$ cat src/rtl/d_arb_pkg.sv
// Shared types and defaults for the two-master data-side arbiter.
package d_arb_pkg;

  localparam int          XLEN_DEF     = 32;
  localparam int          ADDR_LEN_DEF = 14;
  localparam int          TIMEOUT_DEF  = 15;
  localparam logic [31:0] ERR_DATA_DEF = 32'hDEAD_BEEF;
  localparam int          CNT_W        = $clog2(TIMEOUT_DEF + 1);

  typedef enum logic {IDLE = 1'b0, BUSY = 1'b1} d_arb_state_t;

  // One master's request bundle, sized for the default bus widths.
  typedef struct packed {
    logic [ADDR_LEN_DEF-1:0] addr;
    logic                    rd;
    logic                    wr;
    logic [XLEN_DEF/8-1:0]   be;
    logic [XLEN_DEF-1:0]     wdata;
  } mreq_t;

  function automatic int cnt_w(input int t);
    return $clog2(t + 1);
  endfunction

endpackage

$ cat src/rtl/d_arb_rr.sv
// Two-way round-robin pick: on a tie the master that did not finish last wins.
module rr_arb2 (
  input  logic [1:0] req,
  input  logic       last,
  output logic       gnt
);
  always_comb begin
    gnt = req[1];
    if (req == 2'b11) gnt = ~last;
  end
endmodule

$ cat src/rtl/d_arb.sv
// Arbitrates the core LSU port and the debug/loader port onto one data port,
// one transaction at a time, with a per-transaction response timeout.
module d_arb
  import d_arb_pkg::*;
#(
  parameter int               XLEN     = XLEN_DEF,
  parameter int               ADDR_LEN = ADDR_LEN_DEF,
  parameter int               TIMEOUT  = TIMEOUT_DEF,
  parameter logic [XLEN-1:0]  ERR_DATA = ERR_DATA_DEF
) (
  input  logic                clk,
  input  logic                rst,
  input  logic [ADDR_LEN-1:0] m0_addr,
  input  logic                m0_rd_req,
  input  logic                m0_wr_req,
  input  logic [XLEN/8-1:0]   m0_be,
  input  logic [XLEN-1:0]     m0_wr_data,
  output logic                m0_rd_ready,
  output logic                m0_wr_ready,
  output logic [XLEN-1:0]     m0_rd_data,
  input  logic [ADDR_LEN-1:0] m1_addr,
  input  logic                m1_rd_req,
  input  logic                m1_wr_req,
  input  logic [XLEN/8-1:0]   m1_be,
  input  logic [XLEN-1:0]     m1_wr_data,
  output logic                m1_rd_ready,
  output logic                m1_wr_ready,
  output logic [XLEN-1:0]     m1_rd_data,
  output logic [ADDR_LEN-1:0] addr,
  output logic                rd_req,
  output logic                wr_req,
  output logic [XLEN/8-1:0]   be,
  output logic [XLEN-1:0]     wr_data,
  input  logic [XLEN-1:0]     rd_data,
  input  logic                rd_ready,
  input  logic                wr_ready,
  output logic                err_timeout,
  output logic                err_owner,
  input  logic                err_clr
);

  localparam int CW = cnt_w(TIMEOUT);

  d_arb_state_t  state_q, state_d;
  logic          grant_q, grant_d;
  logic          last_q, last_d;
  logic          typ_wr_q, typ_wr_d;
  logic [CW-1:0] cnt_q, cnt_d;
  logic          err_q, err_d;
  logic          own_q, own_d;

  mreq_t      mq [2];
  mreq_t      sel;
  logic [1:0] req;
  logic       pick;
  logic       busy, live, hit, done, tmo, fin;
  logic [XLEN-1:0] rdata;

  assign mq[0] = '{m0_addr, m0_rd_req, m0_wr_req, m0_be, m0_wr_data};
  assign mq[1] = '{m1_addr, m1_rd_req, m1_wr_req, m1_be, m1_wr_data};
  assign req   = {mq[1].rd | mq[1].wr, mq[0].rd | mq[0].wr};

  rr_arb2 u_rr (.req(req), .last(last_q), .gnt(pick));

  // Everything downstream follows the granted master; the type is the one
  // latched at grant time, so a mid-transaction rd/wr flip is ignored.
  always_comb begin
    sel   = mq[grant_q];
    busy  = (state_q == BUSY);
    live  = busy & (sel.rd | sel.wr);
    hit   = typ_wr_q ? wr_ready : rd_ready;
    done  = live & hit;
    tmo   = live & ~hit & (cnt_q == CW'(TIMEOUT - 1));
    fin   = done | tmo;
    rdata = tmo ? ERR_DATA : rd_data;
  end

  always_ff @(posedge clk or posedge rst) begin
    if (rst) begin
      state_q  <= IDLE;
      grant_q  <= 1'b0;
      last_q   <= 1'b1;
      typ_wr_q <= 1'b0;
      cnt_q    <= '0;
      err_q    <= 1'b0;
      own_q    <= 1'b0;
    end else begin
      state_q  <= state_d;
      grant_q  <= grant_d;
      last_q   <= last_d;
      typ_wr_q <= typ_wr_d;
      cnt_q    <= cnt_d;
      err_q    <= err_d;
      own_q    <= own_d;
    end
  end

  always_comb begin
    state_d  = state_q;
    grant_d  = grant_q;
    last_d   = last_q;
    typ_wr_d = typ_wr_q;
    cnt_d    = cnt_q;
    unique case (state_q)
      IDLE: if (|req) begin
        state_d  = BUSY;
        grant_d  = pick;
        typ_wr_d = mq[pick].wr;
        cnt_d    = '0;
      end
      BUSY: begin
        cnt_d = cnt_q + 1'b1;
        // An abort leaves last untouched so the fairness order is kept.
        if (!live) begin
          state_d = IDLE;
        end else if (fin) begin
          state_d = IDLE;
          last_d  = grant_q;
        end
      end
      default: state_d = IDLE;
    endcase
    err_d = tmo | (err_q & ~err_clr);
    own_d = tmo ? grant_q : own_q;
  end

  always_comb begin
    addr        = '0;
    be          = '0;
    wr_data     = '0;
    rd_req      = 1'b0;
    wr_req      = 1'b0;
    m0_rd_ready = 1'b0;
    m0_wr_ready = 1'b0;
    m1_rd_ready = 1'b0;
    m1_wr_ready = 1'b0;
    m0_rd_data  = '0;
    m1_rd_data  = '0;
    if (busy) begin
      addr    = sel.addr;
      be      = sel.be;
      wr_data = sel.wdata;
      rd_req  = live & ~typ_wr_q;
      wr_req  = live & typ_wr_q;
      if (grant_q) begin
        m1_rd_ready = fin & ~typ_wr_q;
        m1_wr_ready = fin & typ_wr_q;
        m1_rd_data  = typ_wr_q ? '0 : rdata;
      end else begin
        m0_rd_ready = fin & ~typ_wr_q;
        m0_wr_ready = fin & typ_wr_q;
        m0_rd_data  = typ_wr_q ? '0 : rdata;
      end
    end
    err_timeout = err_q;
    err_owner   = own_q;
  end

endmodule

$ cat config.mk
export PLATFORM = ihp-sg13g2
export DESIGN_NAME = d_arb
export DESIGN_NICKNAME = d
export VERILOG_FILES = /design/src/rtl/d_arb_pkg.sv /design/src/rtl/d_arb_rr.sv /design/src/rtl/d_arb.sv
export SDC_FILE = /design/constraint.sdc
export NUM_CORES = 1
export LEC_CHECK = 0
export BUFFER_PORTS_ARGS = -buffer_cell sg13g2_buf_2
export CAP_MARGIN = 20
export CORE_MARGIN = 35
export CORE_UTILIZATION = 38
export DETAILED_ROUTE_END_ITERATION = 8
export GPL_ROUTABILITY_DRIVEN = 0
export PLACE_DENSITY_LB_ADDON = 0.2
export SLEW_MARGIN = 20
export SYNTH_ARGS = -nofsm -noshare
export SYNTH_HDL_FRONTEND = slang
export SYNTH_SLANG_ARGS = --single-unit
$ cat constraint.sdc
create_clock -name clk -period 1.4 [get_ports clk]
set_clock_uncertainty 0.05 [all_clocks]
set_input_delay 0.14 -clock clk [delete_from_list [all_inputs] [get_ports clk]]
set_output_delay 0.14 -clock clk [all_outputs]
set_load 0.01 [all_outputs]
==> summary.txt, run 1 <==
Outcome
  • Status: complete, but fails checks
  • Violated checks: setup timing

Logic synthesis
  • Post-synthesis register bit count: 10
  • Netlist cell types: 25
  • Avg Cell Area, Syn: between 9 and 10 um2
  • Synth warnings: 1
  • Post-synth design cell area: between 3000 and 4000 um2
  • Sequential area share after synthesis: a little over an eighth
  • Syn_nets: roughly 520
  • Syn Inst Count: approximately 380
  • Dominant synthesized flop cell: dfrbpq_1

Floorplan
  • Row count: 25
  • Die ar.: roughly 28,000 um2
  • # Taps: 0
  • Core Area: ~9200 um2
  • I/O Pins: about 260
  • Initial Util: between 30% and 40%
  • DIE HEIGHT: roughly 170 um
  • Die X: 168 um

Critical path
  • R2R Path Start: typ_wr_q
  • Worst setup SP type: flip-flop
  • Reg2reg setup slack: between 0.3 and 0.4 ns
  • CP endpoint kind: output port
  • Crit path from: typ_wr_q
  • WS Path Type: flip-flop to output port
  • Critical path peak fanout: 5
  • Largest stage delay, worst path: about 0.20 ns
  • CP most frequent cell: buf_2
  • Worst r2r path cells: 5
  • FF-to-FF End: err_owner
  • Crit path cell chain: mux2_1 > or4_1 > buf_8 > buf_2 > o21ai_1 > and2_1 > buf_2
  • CP endpoint: m1_rd_data[13]
  • Worst Path Arrival: 1.26 ns
  • CP max-delay cell: or4_1
  • Critical Path RT: roughly 1.2 ns

Global routing
  • Initial antenna violation count: 0
  • First-pass GRT wire length: around 27 mm
  • Largest net degree at the start of global routing: 9
  • Vias in the first global route: just over 3k
  • GRT overflow: 0
  • GRT Total Usage: approximately 9%

Clocking
  • Sink Count: 10
  • Clock Pin Slew Worst Setup and Hold Paths: about 0.040 ns
  • Clock latency on the worst-skew pair: between 0.15 and 0.2 ns
  • CTS tree: built
  • CTS hold repair buffers: 0
  • Clock tree buffer depth: 2
  • # H-tree levels: 1
  • CTS root buf: buf_4
  • CTS buffer count: 3

Layout
  • Ant diodes: 0
  • Layout cell share with drive strength beyond 1: 44.3%
  • Final nets: 809
  • Storage cell area: just under 500 um2
  • Design Area, Final: a little over 6000 um2
  • Fillcell total: around 540
  • Layout overhead on the synthesized area: 72.0%
  • Multi-input logic area: 2580 um2

Worst hold path
  • Worst hold path class: input port to flip-flop
  • Worst hold stages: 3

Placement
  • I/O Buffers: 262
  • Placed Area: around 6000 um2
  • Hpwl dp: between 15 and 20 mm

Route
  • First-pass DRT Iterations: 4
  • Detail Route Antenna Nets: 0
  • Remaining DRCs: 0
  • Routed wire length: 20.3 mm
  • Routed Metal3 length: roughly 8.4 mm
  • Metal2 WL: approximately 11 mm
  • Vias: between 3k and 4k
  • Initial drt markers: about 220
  • Metal4 WL post-DR: between 300 and 400 um
  • Vias per std cell: around 5.1
  • Drt wl/cell: 30.5 um

Timing
  • Pins over their fanout limit: 0
  • Setup repair after global routing missed its margin: true
  • Worst Max-Slew Pin Slew: roughly 0.23 ns
  • Worst setup margin: -0.0500 ns
  • Final period util: 104%
  • Fmax: between 0.6 and 0.7 GHz
  • Slew margin rel.: between 90% and 100%
  • Final Max Tran Viols: 0
  • Fin crit period: about 1.4 ns
  • Final hold violation count: 0
  • Final setup viols: 62

Power and ir drop
  • Final Total Pwr: about 3.7 mW
  • Pwr dens: roughly 600 nW/um2
  • Peak supply drop: about 16 mV
  • P_leak: between 200 and 250 nW

Run
  • Total of max-cap violations: 0
## layer usage
layer	global-route usage (%)	share of wire, %	up-vias
Metal1	-	-	1770
Metal2	23.6	56	1529
Metal3	13.4	42	68
Metal4	0	1.7	4
Metal5	0	0.25	-
## synth_stat cells, types with 3 or more instances
cell      number  area, um2
inv_1         30        163
o21ai_1       32        290
a21oi_1       56        508
buf_2          5       45.4
nor3_1         5       45.4
mux2_1         3       54.4
nand2b_1       3       27.2
buf_8          3       70.8
buf_1         18        131
dfrbpq_1      10        490
and2_1        54        490
a22oi_1        3       32.5
nand2_1      113        820
nor2_1        24        174
nor2b_1        3       27.2
## stage by stage
step | std cells | hold slack [ns] | util, % | setup slack (ns) | TNS [ns]
2_1_floorplan | 376 | 0.214 | - | 0.234 | 0
3_3_place_gp | 659 | 0.229 | 65.3 | 0.0976 | 0
3_5_place_dp | 659 | 0.245 | 65.3 | 0.0656 | 0
4_1_cts | 666 | 0.111 | 66.7 | -0.0485 | -1.04
5_1_grt | 666 | 0.118 | 67.5 | -0.116 | -5.49
6_report | 666 | 0.113 | 67.5 | -0.0500 | -1.42
## worst min path at each step
stage,startpoint,end
after floorplan,err_clr,err_timeout
after global placement,err_timeout,err_timeout
after detailed placement,err_timeout,err_timeout
after CTS,err_clr,err_timeout
after global routing,err_clr,err_timeout
final,err_clr,err_timeout
## worst max-delay path, delay by kind of cell, from the launching register on
family	cells	cell delay [ns]
compound gates	1	0.12
flops	1	0.19
mux	1	0.17
buf+inv	3	0.28
simple gates	2	0.33
## final cells by class
class	count	share of cell area, %
Clock buffer	3	0.701
Inverter	31	3.01
Multi-Input combinational cell	304	41.5
Sequential cell	10	7.94
Timing Repair Buffer	318	46.8
## what timing repair did
action,4_1_cts,5_1_grt
setup buffers,4,0
pin swaps,15,15
resized for setup,18,12
setup endpoints to repair,90,82
## sequential cells by signal, summed over array words and instances (netlist names)
| signal | flops |
|---|---|
| busy | 1 |
| cnt_q | 4 |
| err_owner | 1 |
| err_timeout | 1 |
| grant_q | 1 |
| last_q | 1 |
| typ_wr_q | 1 |
## cell families (layout without fill, tap and decap cells)
logic type / count (synthesis) / count (layout) / share of synthesized area, %
flops: 10 / 10 / 13.6
xor+xnor: 2 / 2 / 0.803
mux: 3 / 3 / 1.51
compound gates: 91 / 91 / 23.0
simple gates: 208 / 208 / 45.6
buf+inv: 62 / 352 / 15.6
## layout by cell type, fill, tap and decap left out, types with 3 or more instances in the layout
master    instances
a21oi_1          56
a22oi_1           3
and2_1           54
buf_1            33
buf_2           274
buf_4            11
buf_8             3
dfrbpq_1          8
inv_1            29
mux2_1            3
nand2_1         113
nand2b_1          3
nor2_1           24
nor3_1            3
o21ai_1          32
## power breakdown
part | switching (mW) | internal [mW]
sequential | 0.0765 | 0.526
clock | 0.0572 | 0.0785
combinational | 1.71 | 1.24
Power figures use the tool's default switching activity.
==> run 2, diff against run 1 <==
- BUFFER_PORTS_ARGS: -buffer_cell sg13g2_buf_2 -> -buffer_cell sg13g2_buf_4
==> run 2 against run 1 <==
Register-to-register slack lost 0.17 ns. Worst setup slack lost 0.082 ns. Cell area grew 25%. Die area is the same. Via count grew 5.6%. Hold slack gained 0.0053 ns. The flow still finishes with violations (setup timing). First-iteration DRC count grew 25%. Flip-flop and latch count is the same. Final cell count shrank 0.30%. Wire length grew 11%. Combinational power grew 23%.
==> summary.txt, run 2 (synthesis results as in run 1) <==
Clocking
  • CTS tree: built
  • Clock Pin Slew Worst Setup and Hold Paths: 0.05 ns (about the same)
  • CTS root buf: buf_4
  • CTS hold repair buffers: 0 (unchanged)
  • Clock tree buffer depth: 2 (unchanged)
  • Clock latency on the worst-skew pair: 0.17 ns (about the same)
  • Sink Count: 10 (unchanged)
  • CTS buffer count: 3 (unchanged)
  • # H-tree levels: 1 (unchanged)

Layout
  • Commonest non-fill, non-tap cell in the layout: buf_4
  • Top reg by flops: cnt_q
  • Ant diodes: 0 (unchanged)
  • Largest register FFs: 4 (unchanged)
  • Layout cell share with drive strength beyond 1: 46.8% (+2.5 points)
  • Final nets: 807 (-0.25%)
  • Design Area, Final: 7790 um2 (+25%)
  • Finished Core Util: 84.6% (+17 points)
  • Most frequent cells in the layout: buf_4, nand2_1, a21oi_1
  • Layout overhead on the synthesized area: 115%
  • Post-Layout Cell Count: 664 (-0.30%)

Timing
  • Worst Max-Slew Pin Slew: 0.206 ns (-0.0280 ns)
  • Fmax: 0.653 GHz (-5.3%)
  • Setup repair after global routing missed its margin: true
  • Final hold violation count: 0 (unchanged)
  • Pins over their fanout limit: 0 (unchanged)
  • Fin crit period: 1.53 ns (+0.0816 ns)
  • Slew margin rel.: 91.8% (+1.1 points)
  • Final period util: 109% (+5.8 points)
  • Worst setup margin: -0.132 ns (-0.0816 ns)
  • Final setup viols: 60 (-3.2%)
  • Final hold slack: 0.119 ns (+0.00525 ns)
  • Final Max Tran Viols: 0 (unchanged)

Route
  • Drt wl/cell: 34.1 um (+12%)
  • Vias: 3,559 (+5.6%)
  • Routed wire length: 22.6 mm (+11%)
  • Remaining DRCs: 0 (unchanged)
  • Detail Route Antenna Nets: 0 (unchanged)
  • Initial drt markers: 279 (+25%)
  • First-pass DRT Iterations: 5 (+1)
  • Vias per std cell: 5.36 (+5.9%)

Worst hold path
  • Worst hold path class: input port to flip-flop
  • Hold path startpoint: err_clr
  • Worst hold stages: 3 (unchanged)
  • Hold Path Sink: err_timeout

Power and ir drop
  • Pwr dens: 563 nW/um2 (-5.2%)
  • P_leak: 182 nW (-20%)
  • Peak supply drop: 6.57 mV (-59%)

Critical path
  • CP max-delay cell: or4_1
  • Crit path cell chain: mux2_1 > or4_1 > buf_8 > buf_4 > o21ai_1 > and2_1 > buf_4
  • Reg2reg setup slack: 0.15 ns (-0.17 ns)
  • CP endpoint kind: output port
  • Largest stage delay, worst path: 0.21 ns (about the same)
  • CP most frequent cell: buf_4
  • WS Path Type: flip-flop to output port
  • Worst Path Arrival: 1.34 ns (+0.08 ns)
  • R2R Path Start: typ_wr_q
  • Critical path peak fanout: 6 (+1)
  • Critical Path RT: 1.21 ns (about the same)
  • Worst r2r path cells: 6 (+1)
  • Worst setup SP type: flip-flop
  • FF-to-FF End: err_owner

Global routing
  • Vias in the first global route: 3,301 (+6.9%)
  • Initial antenna violation count: 0 (unchanged)
  • Largest net degree at the start of global routing: 9 (unchanged)
  • First-pass GRT wire length: 29.8 mm (+10%)
  • GRT overflow: 0 (unchanged)
  • GRT Total Usage: 9.92% (+0.93 points)

Floorplan
  • Core Area: 9210 um2 (unchanged)
  • Die ar.: 28,100 um2 (unchanged)
  • Row count: 25 (unchanged)
  • # Taps: 0 (unchanged)
  • DIE HEIGHT: 168 um (unchanged)
  • Initial Util: 39.3% (unchanged)
  • I/O Pins: 263 (unchanged)
  • Die X: 168 um (unchanged)

Run
  • Total of max-cap violations: 0 (unchanged)

Outcome
  • Status: complete, but fails checks
  • Violated checks: setup timing

Placement
  • Hpwl dp: 20.0 mm (+8.4%)
  • I/O Buffers: 262 (unchanged)
  • Placed Area: 7420 um2 (+23%)
  • Placed cells: 657 (-0.30%)
  • Place WS: 0.0681 ns (+0.00250 ns)
-- run 2: cell count changes in the layout (fill, tap and decap cells not counted), sizes merged --
| cell | change |
|---|---|
| buf | -2 |
-- run 2: worst max-delay path by stage --
stage	from	cells after the start	slack (ns)	to
global route	typ_wr_q	7	-0.18	m1_rd_data[12]
detailed placement	typ_wr_q	6	0.07	m0_rd_data[23]
finish	typ_wr_q	7	-0.13	m1_rd_data[12]
global placement	busy	6	0.12	m1_rd_data[12]
floorplan	typ_wr_q	7	0.23	m1_rd_data[10]
CTS	typ_wr_q	7	-0.09	m1_rd_data[10]
-- run 2: power breakdown --
| group | switching (mW) | internal, mW | total (mW) |
|---|---|---|---|
| clock network | 0.0693 | 0.0788 | 0.148 |
| logic | 1.90 | 1.74 | 3.64 |
| registers | 0.0648 | 0.528 | 0.592 |
-- run 2: stage by stage --
stage                     TNS, ns  total power, mW
after CTS                   -2.85             4.17
after floorplan                 0             2.09
after global placement          0             3.88
after detailed placement        0             3.97
final                       -3.82             4.38
after global routing        -7.15             4.67
-- run 2: layer usage --
metal,GRT usage [%],wire (um),vias to the layer above
Metal2,26.4,12600,1654
Metal1,-,-,1763
Metal3,14.5,9170,140
Metal4,0,799,2
Metal5,0,21,-
-- run 2: critical path: cells and delay by family (launching register included) --
family	cells	cell delay, ns
DFF	1	0.20
and+or+nand+nor	2	0.35
muxes	1	0.17
AOI/OAI and AO/OA	1	0.14
buffers and inverters	3	0.31
-- run 2: cell type report --
cell class                 count  area [um2]
inverter                      31         183
sequential                    10         495
multi-input combinational    304        2640
fill                         402        1420
clock buffer                   3        43.5
timing repair buffer         316        4430
-- run 2: repair_timing --
action	in CTS	in global routing
pin swaps	15	15
setup buffers	2	2
resized for setup	17	41
endpoints found under the setup margin	91	106
==> run 3, diff against run 2 <==
- ABC_AREA: unset -> 1
- CORE_UTILIZATION: 38 -> 36
==> run 3 against run 2 <==
Clock-buffer cell count is the same. Non-clock buffer count grew 2. Largest power group unchanged. Synthesized cell count is the same. Largest cell class unchanged. The flow now finishes without violations. Hold slack gained 0.0045 ns. Die area shrank 1.9%. Flip-flop and latch count is the same. Highest routed layer unchanged. Sequential power grew 2%.
==> summary.txt, run 3 <==
Placement
  • I/O Buffers: 262 (unchanged)
  • Placed cells: 658 (+0.15%)
  • Hpwl dp: 20.9 mm (+4.5%)
  • Placed Area: 7260 um2 (-2.2%)

Critical path
  • R2R Path Start: grant_q
  • FF-to-FF End: err_owner
  • Critical path peak fanout: 8 (+2)
  • Worst setup SP type: flip-flop
  • Worst Path Arrival: 1.21 ns (-0.13 ns)
  • Reg2reg setup slack: 0.30 ns (+0.15 ns)
  • WS Path Type: flip-flop to output port
  • Critical Path RT: 1.21 ns (about the same)
  • CP endpoint kind: output port
  • Worst r2r path cells: 8 (+2)

Layout
  • Design Area, Final: 7790 um2 (unchanged)
  • Layout cell share with drive strength beyond 1: 52.8% (+6.0 points)
  • Post-Layout Cell Count: 668 (+0.60%)
  • Finished Core Util: 89.8% (+5.3 points)
  • Commonest non-fill, non-tap cell in the layout: buf_4
  • Most frequent cells in the layout: buf_4, inv_1, nand2_1
  • Ant diodes: 0 (unchanged)
  • Largest register FFs: 4 (unchanged)
  • Top reg by flops: cnt_q
  • Final nets: 811 (+0.50%)
  • Layout overhead on the synthesized area: 135%

Clocking
  • CTS hold repair buffers: 0 (unchanged)
  • CTS buffer count: 3 (unchanged)
  • CTS root buf: buf_4
  • CTS tree: built
  • Clock latency on the worst-skew pair: 0.17 ns (about the same)
  • Clock Pin Slew Worst Setup and Hold Paths: 0.04 ns (about the same)
  • Sink Count: 10 (unchanged)
  • Clock tree buffer depth: 2 (unchanged)
  • # H-tree levels: 1 (unchanged)

Power and ir drop
  • Pwr dens: 578 nW/um2 (+2.7%)
  • Logic pwr share: 83.4% (+0.3 points)
  • Clock share of power: 3.2% (-0.2 points)
  • P_leak: 166 nW (-8.8%)
  • Flop pwr share: 13.4% (about the same)
  • Final Total Pwr: 4.50 mW (+2.7%)
  • Internal: 2.34 mW (-0.25%)
  • Sw Share: 48.0% (+1.5 points)
  • Peak supply drop: 14.2 mV (+120%)
  • Switch Pwr: 2.16 mW (+6.0%)

Timing
  • Final period util: 100% (-9.4 points)
  • Fmax: 0.715 GHz (+9.4%)
  • Worst Max-Slew Pin Slew: 0.221 ns (+0.0147 ns)
  • Slew margin rel.: 91.2% (-0.58 points)
  • Fin crit period: 1.40 ns (-0.132 ns)
  • Setup TNS: 0 ns (+3.82 ns)
  • Setup repair after global routing missed its margin: true
  • Pins over their fanout limit: 0 (unchanged)
  • Final Max Tran Viols: 0 (unchanged)
  • Final hold violation count: 0 (unchanged)
  • Final setup viols: 0 (-100%)

Logic synthesis
  • Netlist cell types: 16 (-36%)
  • Dominant synthesized flop cell: dfrbpq_1
  • Synth warnings: 1 (unchanged)
  • Avg Cell Area, Syn: 8.81 um2 (-8.3%)
  • Most frequent cell after synthesis: inv_1
  • Post-synth design cell area: 3310 um2 (-8.3%)
  • Post-synth top area cell: nor3_1
  • Post-synthesis register bit count: 10 (unchanged)
  • Syn_nets: 517 (unchanged)
  • Synth cell count leaders: inv_1, nand2_1, nor3_1
  • Sequential area share after synthesis: 14.8% (+1.2 points)
  • Synth top area share: 18.6% (-4.1 points)
  • Dominant cells by area after synthesis: nor3_1, nand2_1, o21ai_1
  • Syn Inst Count: 376 (unchanged)

Floorplan
  • DIE HEIGHT: 166 um (-0.95%)
  • Initial Util: 38.2% (-1.0 points)
  • I/O Pins: 263 (unchanged)
  • Core Area: 8670 um2 (-5.9%)
  • Die X: 166 um (-0.95%)
  • # Taps: 0 (unchanged)
  • Die ar.: 27,500 um2 (-1.9%)
  • Row count: 24 (-4.0%)

Route
  • Vias per std cell: 5.68 (+5.9%)
  • Initial drt markers: 317 (+14%)
  • Vias: 3,793 (+6.6%)
  • Drt wl/cell: 37.8 um (+11%)
  • Detail Route Antenna Nets: 0 (unchanged)
  • Remaining DRCs: 0 (unchanged)
  • First-pass DRT Iterations: 4 (-1)
  • Routed wire length: 25.3 mm (+12%)

Global routing
  • Gr busiest metal: Metal2
  • Vias in the first global route: 3,247 (-1.6%)
  • Metal2 Usage GRT: 25.5% (-0.90 points)
  • Largest net degree at the start of global routing: 9 (unchanged)
  • Grt Metal4 use: 0.423% (+0.42 points)
  • First-pass GRT wire length: 30.6 mm (+2.4%)
  • Initial antenna violation count: 0 (unchanged)
  • GRT Total Usage: 10.5% (+0.58 points)
  • Metal3 Use GR: 17.0% (+2.5 points)
  • GRT overflow: 0 (unchanged)

Worst hold path
  • Hold path startpoint: m0_wr_req
  • Worst hold stages: 3 (unchanged)
  • Hold Path Sink: typ_wr_q
  • Worst hold path class: input port to flip-flop

Outcome
  • Status: finished clean

Run
  • Total of max-cap violations: 0 (unchanged)
[run 3: changes by cell type in the layout (fill, tap and decap cells not counted), sizes merged, moves of 3 or more]
cell / previous run / this run
nor2b: 3 / 25
a21oi: 56 / 3
inv: 31 / 87
nor3: 5 / 68
o21ai: 32 / 57
and2: 54 / 0
mux2: 3 / 0
nand2: 113 / 73
nor2: 24 / 18
[run 3: worst max-delay path, stage by stage, from the launching register on]
cell and delay, ns:
dfrbpq_2 0.22, nand2_2 0.11, buf_1 0.13, buf_2 0.16, buf_4 0.14, nor3_1 0.14, buf_4 0.14
[run 3: logic make-up after synthesis]
group | count (synthesis) | synth area share (%)
simple gates | 189 | 47.1
buf+inv | 116 | 21.4
compound gates | 61 | 16.8
flops | 10 | 14.8
[run 3: routing by layer]
layer,part of all wire (%),wire [um],vias up
Metal1,-,-,1742
Metal2,49,12400,1821
Metal3,44,11100,227
Metal4,7.1,1790,3
Metal5,0.10,26,-
[run 3: worst max path at each step]
stage / from / endpoint / slack [ns] / cells after the start
floorplan: busy / m0_rd_data[0] / 0.30 / 8
global placement: grant_q / m0_rd_data[19] / 0.14 / 10
detailed placement: grant_q / m0_rd_data[19] / 0.07 / 9
CTS: cnt_q[0] / m1_rd_data[28] / -0.002 / 10
global route: grant_q / m0_rd_data[16] / -0.09 / 9
finish: grant_q / m1_rd_data[4] / 0.0006 / 6
[run 3: timing repair]
action / in CTS / in global routing
resized for setup: 25 / 65
setup buffers: 1 / 6
pin swaps: 1 / 8
endpoints found under the setup margin: 103 / 106
[run 3: final cells by class]
type / instances / area (um2)
fillers: 253 / 880
inverters: 87 / 479
flip-flops and latches: 10 / 499
repair buffers: 318 / 4340
clock buffers: 3 / 43.5
multi-input cells: 250 / 2420
[run 3: power by group through the flow]
stage	clock network [mW]	logic, mW	registers, mW
floorplan	0	1.37	0.566
global placement	0	3.28	0.582
detailed placement	0	3.36	0.594
CTS	0.141	3.44	0.600
global route	0.156	4.00	0.615
finish	0.142	3.75	0.605
[run 3: through the flow]
step	hold WS, ns	worst slack, ns
detailed placement	0.249	0.0685
finish	0.123	0.000555
floorplan	0.193	0.296
global route	0.129	-0.0899
CTS	0.122	-0.00234
global placement	0.236	0.144
